===== src/rtl/alu_op_sequencer.sv =====
// alu_op_sequencer: steps the ALU control strobes through one requested
// operation over 1..MAXB chained bytes. Each byte takes three states:
// LOAD (operand strobes), OPER (op select, carry-in, BCD adjust) and
// STORE (result drive, carry capture). An illegal op goes straight to FIN
// and flags err.
//
// Stall model: strobes are registered, so a cycle's strobes are fixed at
// the edge that starts it. rdy sampled at the end of a LOAD/OPER/STORE
// cycle therefore decides whether the *following* cycle executes.
// - A non-executing cycle (exec_q=0) shows the state with every strobe
//   inactive, and it does not advance state, idx or cout.
// - The first cycle that follows the stall re-runs the held state in full.
module alu_op_sequencer #(
  parameter int MAXB = 4,
  parameter int OPW  = 3
) (
  input  logic                      PHI0,
  input  logic                      n_RES,
  input  logic                      req,
  input  logic [OPW-1:0]            op,
  input  logic                      cin,
  input  logic                      dec,
  input  logic                      sub,
  input  logic [$clog2(MAXB)-1:0]   nbytes,
  input  logic                      rdy,
  input  logic                      n_COUT,
  output logic                      busy,
  output logic                      done,
  output logic                      err,
  output logic [$clog2(MAXB)-1:0]   byte_idx,
  output logic                      cout,
  output logic                      SB_ADD,
  output logic                      DB_ADD,
  output logic                      NDB_ADD,
  output logic                      ANDS,
  output logic                      EORS,
  output logic                      ORS,
  output logic                      SRS,
  output logic                      SUMS,
  output logic                      n_ACIN,
  output logic                      n_DAA,
  output logic                      n_DSA,
  output logic                      ADD_SB06,
  output logic                      ADD_SB7
);

  localparam int IDXW = $clog2(MAXB);

  localparam logic [2:0] S_IDLE  = 3'd0;
  localparam logic [2:0] S_LOAD  = 3'd1;
  localparam logic [2:0] S_OPER  = 3'd2;
  localparam logic [2:0] S_STORE = 3'd3;
  localparam logic [2:0] S_FIN   = 3'd4;

  localparam logic [OPW-1:0] OP_SUM = OPW'(0);
  localparam logic [OPW-1:0] OP_AND = OPW'(1);
  localparam logic [OPW-1:0] OP_OR  = OPW'(2);
  localparam logic [OPW-1:0] OP_EOR = OPW'(3);
  localparam logic [OPW-1:0] OP_SR  = OPW'(4);
  localparam logic [OPW-1:0] OP_ROR = OPW'(5);

  // Shifts walk the bytes MSB first and take no B operand.
  function automatic logic is_shift(input logic [OPW-1:0] o);
    return (o == OP_SR) || (o == OP_ROR);
  endfunction

  logic [2:0]      state_q, state_d;
  logic            exec_q, exec_d;
  logic [OPW-1:0]  op_q, op_d;
  logic            dec_q, dec_d;
  logic            sub_q, sub_d;
  logic [IDXW-1:0] nb_q, nb_d;
  logic            ill_q, ill_d;
  logic [IDXW-1:0] idx_q, idx_d;
  logic            cout_q, cout_d;

  logic sb_add_q, sb_add_d, db_add_q, db_add_d, ndb_add_q, ndb_add_d;
  logic ands_q, ands_d, eors_q, eors_d, ors_q, ors_d, srs_q, srs_d, sums_q, sums_d;
  logic n_acin_q, n_acin_d, n_daa_q, n_daa_d, n_dsa_q, n_dsa_d;
  logic add_sb06_q, add_sb06_d, add_sb7_q, add_sb7_d;

  logic shift_q;
  logic last_byte;

  assign shift_q   = is_shift(op_q);
  assign last_byte = shift_q ? (idx_q == '0) : (idx_q == nb_q);

  // Sequencing: request capture, state walk, byte index and carry chain.
  always_comb begin
    state_d = state_q;
    exec_d  = exec_q;
    op_d    = op_q;
    dec_d   = dec_q;
    sub_d   = sub_q;
    nb_d    = nb_q;
    ill_d   = ill_q;
    idx_d   = idx_q;
    cout_d  = cout_q;
    case (state_q)
      S_IDLE: begin
        exec_d = 1'b0;
        if (req) begin
          if (op <= OP_ROR) begin
            op_d    = op;
            dec_d   = dec;
            sub_d   = sub;
            nb_d    = nbytes;
            ill_d   = 1'b0;
            cout_d  = cin;
            idx_d   = is_shift(op) ? nbytes : '0;
            exec_d  = 1'b1;
            state_d = S_LOAD;
          end else begin
            ill_d   = 1'b1;
            state_d = S_FIN;
          end
        end
      end
      S_LOAD: begin
        exec_d = rdy;
        if (exec_q) state_d = S_OPER;
      end
      S_OPER: begin
        exec_d = rdy;
        if (exec_q) state_d = S_STORE;
      end
      S_STORE: begin
        exec_d = rdy;
        if (exec_q) begin
          // Logical ops leave the carry alone; SUM and shifts capture it.
          if ((op_q == OP_SUM) || shift_q) cout_d = ~n_COUT;
          if (last_byte) begin
            state_d = S_FIN;
          end else begin
            idx_d   = shift_q ? (idx_q - IDXW'(1)) : (idx_q + IDXW'(1));
            state_d = S_LOAD;
          end
        end
      end
      S_FIN: begin
        exec_d  = 1'b0;
        state_d = S_IDLE;
      end
      default: begin
        exec_d  = 1'b0;
        state_d = S_IDLE;
      end
    endcase
  end

  // Strobe decode from the state about to be entered, so the registered
  // strobes cover the whole state cycle; non-executing cycles stay quiet.
  always_comb begin
    sb_add_d   = 1'b0;
    db_add_d   = 1'b0;
    ndb_add_d  = 1'b0;
    ands_d     = 1'b0;
    eors_d     = 1'b0;
    ors_d      = 1'b0;
    srs_d      = 1'b0;
    sums_d     = 1'b0;
    n_acin_d   = 1'b1;
    n_daa_d    = 1'b1;
    n_dsa_d    = 1'b1;
    add_sb06_d = 1'b0;
    add_sb7_d  = 1'b0;
    if (exec_d) begin
      case (state_d)
        S_LOAD: begin
          sb_add_d = 1'b1;
          if (!is_shift(op_d)) begin
            if (sub_d) ndb_add_d = 1'b1;
            else       db_add_d  = 1'b1;
          end
        end
        S_OPER: begin
          case (op_d)
            OP_SUM:  sums_d = 1'b1;
            OP_AND:  ands_d = 1'b1;
            OP_OR:   ors_d  = 1'b1;
            OP_EOR:  eors_d = 1'b1;
            default: srs_d  = 1'b1;
          endcase
          if (op_d == OP_SUM) begin
            n_acin_d = ~cout_d;
            if (dec_d) begin
              if (sub_d) n_dsa_d = 1'b0;
              else       n_daa_d = 1'b0;
            end
          end
        end
        S_STORE: begin
          add_sb06_d = 1'b1;
          // Shifts get bit 7 from outside (ROR feeds the old carry there).
          add_sb7_d  = !is_shift(op_d);
        end
        default: ;
      endcase
    end
  end

  // State, latched request fields and registered strobes.
  always_ff @(posedge PHI0) begin
    if (!n_RES) begin
      state_q    <= S_IDLE;
      exec_q     <= 1'b0;
      op_q       <= '0;
      dec_q      <= 1'b0;
      sub_q      <= 1'b0;
      nb_q       <= '0;
      ill_q      <= 1'b0;
      idx_q      <= '0;
      cout_q     <= 1'b0;
      sb_add_q   <= 1'b0;
      db_add_q   <= 1'b0;
      ndb_add_q  <= 1'b0;
      ands_q     <= 1'b0;
      eors_q     <= 1'b0;
      ors_q      <= 1'b0;
      srs_q      <= 1'b0;
      sums_q     <= 1'b0;
      n_acin_q   <= 1'b1;
      n_daa_q    <= 1'b1;
      n_dsa_q    <= 1'b1;
      add_sb06_q <= 1'b0;
      add_sb7_q  <= 1'b0;
    end else begin
      state_q    <= state_d;
      exec_q     <= exec_d;
      op_q       <= op_d;
      dec_q      <= dec_d;
      sub_q      <= sub_d;
      nb_q       <= nb_d;
      ill_q      <= ill_d;
      idx_q      <= idx_d;
      cout_q     <= cout_d;
      sb_add_q   <= sb_add_d;
      db_add_q   <= db_add_d;
      ndb_add_q  <= ndb_add_d;
      ands_q     <= ands_d;
      eors_q     <= eors_d;
      ors_q      <= ors_d;
      srs_q      <= srs_d;
      sums_q     <= sums_d;
      n_acin_q   <= n_acin_d;
      n_daa_q    <= n_daa_d;
      n_dsa_q    <= n_dsa_d;
      add_sb06_q <= add_sb06_d;
      add_sb7_q  <= add_sb7_d;
    end
  end

  assign busy     = (state_q != S_IDLE);
  assign done     = (state_q == S_FIN);
  assign err      = (state_q == S_FIN) && ill_q;
  assign byte_idx = idx_q;
  assign cout     = cout_q;
  assign SB_ADD   = sb_add_q;
  assign DB_ADD   = db_add_q;
  assign NDB_ADD  = ndb_add_q;
  assign ANDS     = ands_q;
  assign EORS     = eors_q;
  assign ORS      = ors_q;
  assign SRS      = srs_q;
  assign SUMS     = sums_q;
  assign n_ACIN   = n_acin_q;
  assign n_DAA    = n_daa_q;
  assign n_DSA    = n_dsa_q;
  assign ADD_SB06 = add_sb06_q;
  assign ADD_SB7  = add_sb7_q;

endmodule


===== config.mk =====
export PLATFORM = asap7
export DESIGN_NAME = alu_op_sequencer
export DESIGN_NICKNAME = d
export VERILOG_FILES = /design/src/rtl/alu_op_sequencer.sv
export SDC_FILE = /design/constraint.sdc
export NUM_CORES = 1
export LEC_CHECK = 0
export ABC_AREA = 1
export BUFFER_PORTS_ARGS = -buffer_cell BUFx4_ASAP7_75t_R
export CORE_MARGIN = 0.75
export CORE_UTILIZATION = 40
export CORNER = TC
export CTS_CLUSTER_SIZE = 8
export DETAILED_ROUTE_END_ITERATION = 8
export HOLD_SLACK_MARGIN = 6.0
export SYNTH_ARGS = -nofsm -noshare
export SYNTH_HDL_FRONTEND = slang
export SYNTH_SLANG_ARGS = --single-unit

===== constraint.sdc =====
# times in ps, capacitances in fF
create_clock -name PHI0 -period 280 [get_ports PHI0]
set_clock_uncertainty 20 [all_clocks]
set_input_delay 28 -clock PHI0 [delete_from_list [all_inputs] [get_ports PHI0]]
set_output_delay 28 -clock PHI0 [all_outputs]
set_load 2 [all_outputs]

; ---- Word-level counts from Yosys, hierarchy flattened
; Cells that the tools add are included.
[totals]
register_bits = 28
output_inout_bits = 19
[op_classes]
add_sub_neg = 2
magnitude_cmp = 1
eq_ne = 21
n_mux = 42
n_bitwise = 5
n_reduce_logical = 23
[ops]
columns = operator, n
row1 = two-way mux 3 bit, 9
row2 = two-way mux 1 bit, 23
row3 = equality test 3 bit (second input constant), 7
row4 = equality test 3 x 2 -> 1 bit (second input constant), 6
row5 = two-way mux 2 bit, 6
row6 = case mux 3 bit (4 select lines), 1
row7 = AND reduction 5 bit, 2
row8 = equality test 3 x 1 -> 1 bit (second input constant), 3
row9 = zero test 3 bit, 3
row10 = AND reduction 3 bit, 3
row11 = inequality test 2 bit (second input constant), 4
row12 = OR reduction 4 bit, 2
row13 = inverter 1 bit, 5
row14 = logical OR 1 bit, 4
row15 = case mux 1 bit (2 select lines), 2
row16 = case mux 2 bit (2 select lines), 1
row17 = AND reduction 2 bit, 2
row18 = AND reduction 4 bit, 1
row19 = <= comparator 3 bit (second input constant), 1
row20 = nonzero test 3 bit, 1
row21 = OR reduction 3 bit, 1
row22 = adder 2 x 1 -> 2 bit (second input constant), 1
row23 = equality test 2 bit, 1
row24 = zero test 2 bit, 1
row25 = 4 further kinds, 4

; ---- Longest topological paths before layout
; Gate-level depths: netlist of run 1.
[depth]
depth_word = 9
ltp_mapped = 9
depth_no_buf = 9

; ---- Least setup slack after synthesis of run 1
; Ideal clock, no wire load.
[synth_path]
path_kind = register -> register
startpoint = register state_q[1]
endpoint = register n_daa_q, in the netlist n_DAA
setup_time_ps = 21.6
arrival_ps = 250.0
setup_slack_ps = -11.6
stages_incl_launch_ff = 10
n_path_buf = 1
path_cell_list = DFFHQNx1 > AND2x4 > NAND2x2 > NOR2x2 > BUFx12f > NAND2x2 > OAI21x1 > NAND3x1 > NOR2x2 > NAND3x1
[synth_via]
elab_chain_cells = 4
word_cells_on_any_way = 18
[synth_rtl]
columns = element, line_no
row1 = start: declaration, 67  ; logic [2:0] state_q, state_d;
row2 = start signal: assignment, 228  ; state_q <= state_d;
row3 = equality test 3 x 2 -> 1 bit (tied with other cells), 99  ; case (state_q)
row4 = case mux 3 bit (4 select lines) (tied with other cells), 99
row5 = equality test 3 x 2 -> 1 bit (tied with other cells), 168  ; case (state_d)
row6 = AND reduction 5 bit (no source line), n/a
row7 = end signal: assignment, 246  ; n_daa_q <= n_daa_d;
row8 = end: declaration, 79  ; logic n_acin_q, n_acin_d, n_daa_q, n_daa_d, n_dsa_q, n_dsa_d;
; Several ways; a longest one is shown, not always the timed one.
; A chain may end at the register's enable or synchronous reset.

; ---- Worst setup path after layout of run 1
[layout_path]
startpoint = register state_q[2]
endpoint = register n_daa_q, in the netlist n_DAA
; Same word-level chain as after synthesis.

==> results.toml, run 1 <==
[synth]
postSynthCellCount = 177
post_synth.cell_area_avg_sq_um = 0.120
yosys_warnings = 1
async_reset_ff_frac = 0
netlist_top_cells_area = "DFFHQNx1_ASAP7_75t_R, INVx1_ASAP7_75t_R, NOR2x1_ASAP7_75t_R"
sequential_cell_area_fraction_in_the_yosys_report = 0.384
synth_cell_types = 23
syn_nets = 190
yosysTopAreaCellShare = 0.384
post_synth_most_frequent_cells = "INVx1_ASAP7_75t_R, DFFHQNx1_ASAP7_75t_R, NOR2x1_ASAP7_75t_R"
ys_ff_latch = 28
synth.most_common_cell = "INVx1_ASAP7_75t_R"
synthFlopType = "DFFHQNx1_ASAP7_75t_R"
synth_top_area_cell = "DFFHQNx1_ASAP7_75t_R"
post_synth_instance_area_sq_um = 21.3

[global_routing]
pin_count_of_the_biggest_net_entering_global_routing = 17
global_route.usage.total = 0.0691
via_count_of_the_first_global_routing_pass = 1621
global_route_wire_length_before_repair_um = 672
grt_overflow_total = 0

[final_layout]
final_cells = 303
synthToLayoutAreaGrowth_pct = 39.8
layout_cell_share_with_drive_strength_beyond_1 = 0.474
diodes = 0
num-nets-final = 265

[status]
outcome = "finished, final reports clean"

[detailed_routing]
drc_errors = 0
routed_via_density = 5.38
drt_iter0_drc = 14
drt.antenna.violating_nets = 0
vias = 1629
postRouteWirelength_um = 407
drt_pass_1_iters = 2
routed_wire_length_per_instance_um = 1.34

[place]
dp_cells = 281
dp_hpwl_um = 329
io_buffer_count = 31
place.gp.congestion = 0.533

[sta]
rsz0062_at_grt = "yes"
timing.final.crit_share = 0.985
relSlewSlack = 0.840
tightest_slew_ps = 51.4
period_minus_slack_ps = 276
timing.final.max_slew_violations = 0
fmax_ghz = 3.63
hold_violations = 0
setup_violations = 0
aggregate_negative_setup_slack_ps = 0

[clock_tree]
cts_tree = "built"
cts.root.buffer_cell = "BUFx2_ASAP7_75t_R"
cts.clk_slew.worst_paths_ps = 48
cts_buffers = 3
htree_num_levels = 1
clock-sinks = 28
clock_latency_ps = 53
buffers_from_clock_root_to_sink_at_most = 2

[floorplanning]
placeableCoreArea_sq_um = 50.8
initial_core_util = 0.419
fp.dieArea_sq_um = 77.3
io_pins = 32
rows = 26
die_w_um = 8.79
fp.dieH_um = 8.79

[min_path]
min_path_type = "input port to flop"
timing.hold.worst.start = "op[0]"

[power_and_ir_drop]
power.switching_fraction = 0.326
static-leakage-power_nw = 29.3
pwr-share-comb = 0.384
internal_power_mw = 0.199
pwr-share-clk = 0.165
pwr_density_cell_nw_per_um2 = 9950
p_seq_frac = 0.451
vdd.ir_drop.worst_mv = 2.23
netSwitchingPower_mw = 0.0966

[worst_setup_path]
crit-reg2reg-capture = "n_DAA"
worstSetupPathType = "flop to flop"
reg2reg_setup_slack_ps = 4
critical_path.endpoint = "n_DAA"
crit_arrival_ps = 293
worst_setup_path_start_kind = "flop"
cp.required_ps = 297
worst_r2r_path_depth = 8
worstSetupStartpoint = "state_q[2]"
worst-path-max-fanout = 4
crit_path_end_kind = "flop"
timing.rr.start = "state_q[2]"

[run]
max_cap_viol_count = 0
==> metrics by stage <==
stage	util	power (mW)	setup slack, ps	instance area (sq um)	hold WS (ps)
2_1_floorplan	-	0.210	-8.71	21.3	11.1
3_3_place_gp	0.545	0.241	-2.46	27.7	34.7
3_5_place_dp	0.545	0.242	-4.93	27.7	35.6
4_1_cts	0.569	0.291	-1.25	28.9	7.29
5_1_grt	0.585	0.306	-5.37	29.7	7.26
6_report	0.585	0.296	4.20	29.7	10.2
==> kinds of logic after synthesis <==
logic type      after synthesis  synth area share
compound gates               36             0.173
xor+xnor                      4            0.0302
simple gates                 64             0.310
flops                        28             0.384
buf+inv                      45             0.103
==> worst min path at each step <==
stage,to,slack (ps),cells past startpoint
after floorplan,state_q[2],11,1
after global placement,nb_q[0],35,1
after detailed placement,nb_q[0],36,1
after CTS,nb_q[0],7,5
after global routing,nb_q[1],7,5
final,op_q[0],10,6
==> metal layers <==
| metal | track usage | vias to the layer above | routed length (um) |
|---|---|---|---|
| M5 | 0.0237 | 0 | 12 |
| M6 | 0 | 0 | 0 |
| M1 | - | 686 | - |
| M2 | 0.148 | 859 | 166 |
| M4 | 0.0183 | 20 | 24 |
| M7 | 0 | - | 0 |
| M3 | 0.144 | 64 | 204 |
==> power by group through the flow <==
stage	Combinational [mW]	Clock (mW)	Sequential, mW
global placement	0.103	0	0.139
floorplan	0.0713	0	0.139
finish	0.114	0.0489	0.133
CTS	0.108	0.0501	0.133
detailed placement	0.104	0	0.139
global route	0.119	0.0530	0.134
==> layout make-up <==
cell class | instances | area (sq um)
repair buffers | 71 | 6.66
flip-flops and latches | 28 | 8.18
inverters | 44 | 2.04
well taps | 52 | 1.52
clock inverters | 1 | 0.0729
multi-input cells | 104 | 11.0
clock buffers | 3 | 0.219
fillers | 262 | 21.1
==> state kept, by name, summed over array words and instances, names as in the netlist, 2 cells and up <==
| name | flops |
|---|---|
| state_q | 3 |
| op_q | 3 |
| byte_idx | 2 |
| nb_q | 2 |
==> worst max-delay path: stages, from the launching register on <==
cell and delay (ps):
DFFHQNx2_ASAP7_75t_R 82, NAND2x2_ASAP7_75t_R 24, NOR2x2_ASAP7_75t_R 18, BUFx6f_ASAP7_75t_R 23
NAND2x2_ASAP7_75t_R 10, OAI21x1_ASAP7_75t_R 15, NAND3x1_ASAP7_75t_R 22, NOR2x2_ASAP7_75t_R 24
NAND3x1_ASAP7_75t_R 20
==> repair_timing <==
action	in CTS	in global routing
setup endpoints to repair	9	16
gates resized for setup	1	12
pin swaps	5	4
setup buffers	2	6
hold endpoints to repair	11	0
hold buffers	10	0
==> cell usage in the layout, fill, tap and decap left out, drive strengths merged <==
master  instances
AND3            8
DFFHQN         28
OAI21           6
NOR2           21
OA211           1
NAND3           5
INV            45
NOR3            2
XOR2            2
OR3             2
AO21           14
AND2           13
BUF            74
OR2             1
OA21            8
XNOR2           2
NAND2          12
AOI21           7
No activity file was read; power rests on OpenSTA's default activity.
==> run 2: changes to the inputs <==
--- a/config.mk
+++ b/config.mk
@@ -10,9 +10,11 @@
 export CORE_MARGIN = 0.75
 export CORE_UTILIZATION = 40
 export CORNER = TC
+export CTS_CLUSTER_DIAMETER = 50
 export CTS_CLUSTER_SIZE = 8
 export DETAILED_ROUTE_END_ITERATION = 8
 export HOLD_SLACK_MARGIN = 6.0
+export RECOVER_POWER = 25
 export SYNTH_ARGS = -nofsm -noshare
 export SYNTH_HDL_FRONTEND = slang
 export SYNTH_SLANG_ARGS = --single-unit
==> constraint.sdc (replaced) <==
# times in ps, capacitances in fF
create_clock -name PHI0 -period 300 [get_ports PHI0]
set_clock_uncertainty 20 [all_clocks]
set_input_delay 30 -clock PHI0 [delete_from_list [all_inputs] [get_ports PHI0]]
set_output_delay 30 -clock PHI0 [all_outputs]
set_load 2 [all_outputs]
==> results.toml, run 2 (synthesis gave the netlist of run 1 again) <==
[sta]
rsz0062_at_grt = "no"
setup_violations = 0
timing.final.crit_share = 0.962
timing.final.max_slew_violations = 0
aggregate_negative_setup_slack_ps = 0
tightest_slew_ps = 68.5
relSlewSlack = 0.786
fmax_ghz = 3.46
fin_worst_hold_slack_ps = 8.24
final_critical_path_setup_slack_ps = 11.3
hold_violations = 0
period_minus_slack_ps = 289

[detailed_routing]
routed_wire_length_per_instance_um = 1.28
drt_pass_1_iters = 3
postRouteWirelength_um = 358
drc_errors = 0
drt.antenna.violating_nets = 0
drt_iter0_drc = 17
routed_via_density = 5.16
vias = 1444

[final_layout]
most-common-layout-cells = "INVx1_ASAP7_75t_R, BUFx4_ASAP7_75t_R, DFFHQNx1_ASAP7_75t_R, NOR2x1_ASAP7_75t_R, AO21x1_ASAP7_75t_R"
layout_cell_share_with_drive_strength_beyond_1 = 0.377
synthToLayoutAreaGrowth_pct = 28.9
postLayoutCellArea_sq_um = 27.4
final_cells = 280
largest_registers = "op_q: 3 flops, state_q: 3 flops"
num-nets-final = 242
final_core_util = 0.540
commonest_non_fill_non_tap_cell_in_the_layout = "INVx1_ASAP7_75t_R"
diodes = 0

[place]
io_buffer_count = 31
dp_hpwl_um = 310
detailedPlace.worstSlack_ps = 18.7
placedInstanceArea_sq_um = 26.5
place.gp.congestion = 0.493
dp_cells = 268

[power_and_ir_drop]
static-leakage-power_nw = 25.4
vdd.ir_drop.worst_mv = 2.49
pwr_density_cell_nw_per_um2 = 9420
power_mw = 0.258

[global_routing]
pin_count_of_the_biggest_net_entering_global_routing = 17
global_route.usage.total = 0.0636
via_count_of_the_first_global_routing_pass = 1483
global_route_wire_length_before_repair_um = 621
grt_overflow_total = 0

[clock_tree]
cts.root.buffer_cell = "BUFx2_ASAP7_75t_R"
buffers_from_clock_root_to_sink_at_most = 2
cts_buffers = 3
cts_tree = "built"
clock_latency_ps = 52
htree_num_levels = 1
clock-sinks = 28
post_cts_resize_count = 0
cts.clk_slew.worst_paths_ps = 47

[floorplanning]
rows = 26
placeableCoreArea_sq_um = 50.8
die_w_um = 8.79
fp.dieArea_sq_um = 77.3
io_pins = 32
fp.dieH_um = 8.79
initial_core_util = 0.419

[worst_setup_path]
worst-path-max-fanout = 10
crit_path_end_kind = "flop"
worst_setup_path_start_kind = "flop"
cp.required_ps = 316
reg2reg_setup_slack_ps = 11
worstSetupPathType = "flop to flop"
crit_arrival_ps = 305

[min_path]
min_path_type = "input port to flop"

[run]
max_cap_viol_count = 0

[status]
outcome = "finished, final reports clean"
## run 2: worst paths after layout
kind,startpoint,endpoint,depth (start not counted)
setup / recovery,state_q[1],n_DSA,9
hold reg to reg,nb_q[1],nb_q[1],1
setup reg to reg,state_q[1],n_DSA,9
hold / removal,rdy,exec_q,5
## run 2: area by class of cell
cell class                      instances  area, sq um
Fill cell                             273         23.4
Multi-Input combinational cell        104         10.9
Sequential cell                        28         8.16
Timing Repair Buffer                   48         4.59
Inverter                               44         1.94
Tap cell                               52         1.52
Clock buffer                            3        0.219
Clock inverter                          1       0.0729
## run 2: metal layers
| metal | share of wire | global-route usage | vias up | routed length, um |
|---|---|---|---|---|
| M5 | 0.034 | 0.0214 | 0 | 12 |
| M2 | 0.42 | 0.136 | 738 | 150 |
| M7 | 0 | 0 | - | 0 |
| M3 | 0.48 | 0.129 | 50 | 172 |
| M4 | 0.061 | 0.0209 | 16 | 22 |
| M6 | 0 | 0 | 0 | 0 |
| M1 | - | - | 640 | - |
## run 2: where the power goes
group / switching (mW) / total (mW) / internal (mW)
clock: 0.0333 / 0.0452 / 0.0119
combinational: 0.0467 / 0.0885 / 0.0418
sequential: 0.00493 / 0.125 / 0.120
## run 2: critical path, stage by stage, from the launching register on
cell	delay (ps)
DFFHQNx1_ASAP7_75t_R	66
AND2x4_ASAP7_75t_R	29
NAND2x2_ASAP7_75t_R	19
NOR2x2_ASAP7_75t_R	21
BUFx6f_ASAP7_75t_R	26
NAND2x2_ASAP7_75t_R	12
OAI21x1_ASAP7_75t_R	15
NAND3x1_ASAP7_75t_R	20
NOR2x2_ASAP7_75t_R	26
NAND3x1_ASAP7_75t_R	17
## run 2: what timing repair did
action	in CTS	in global routing
setup buffers	0	0
hold buffers	8	0
hold endpoints to repair	12	0
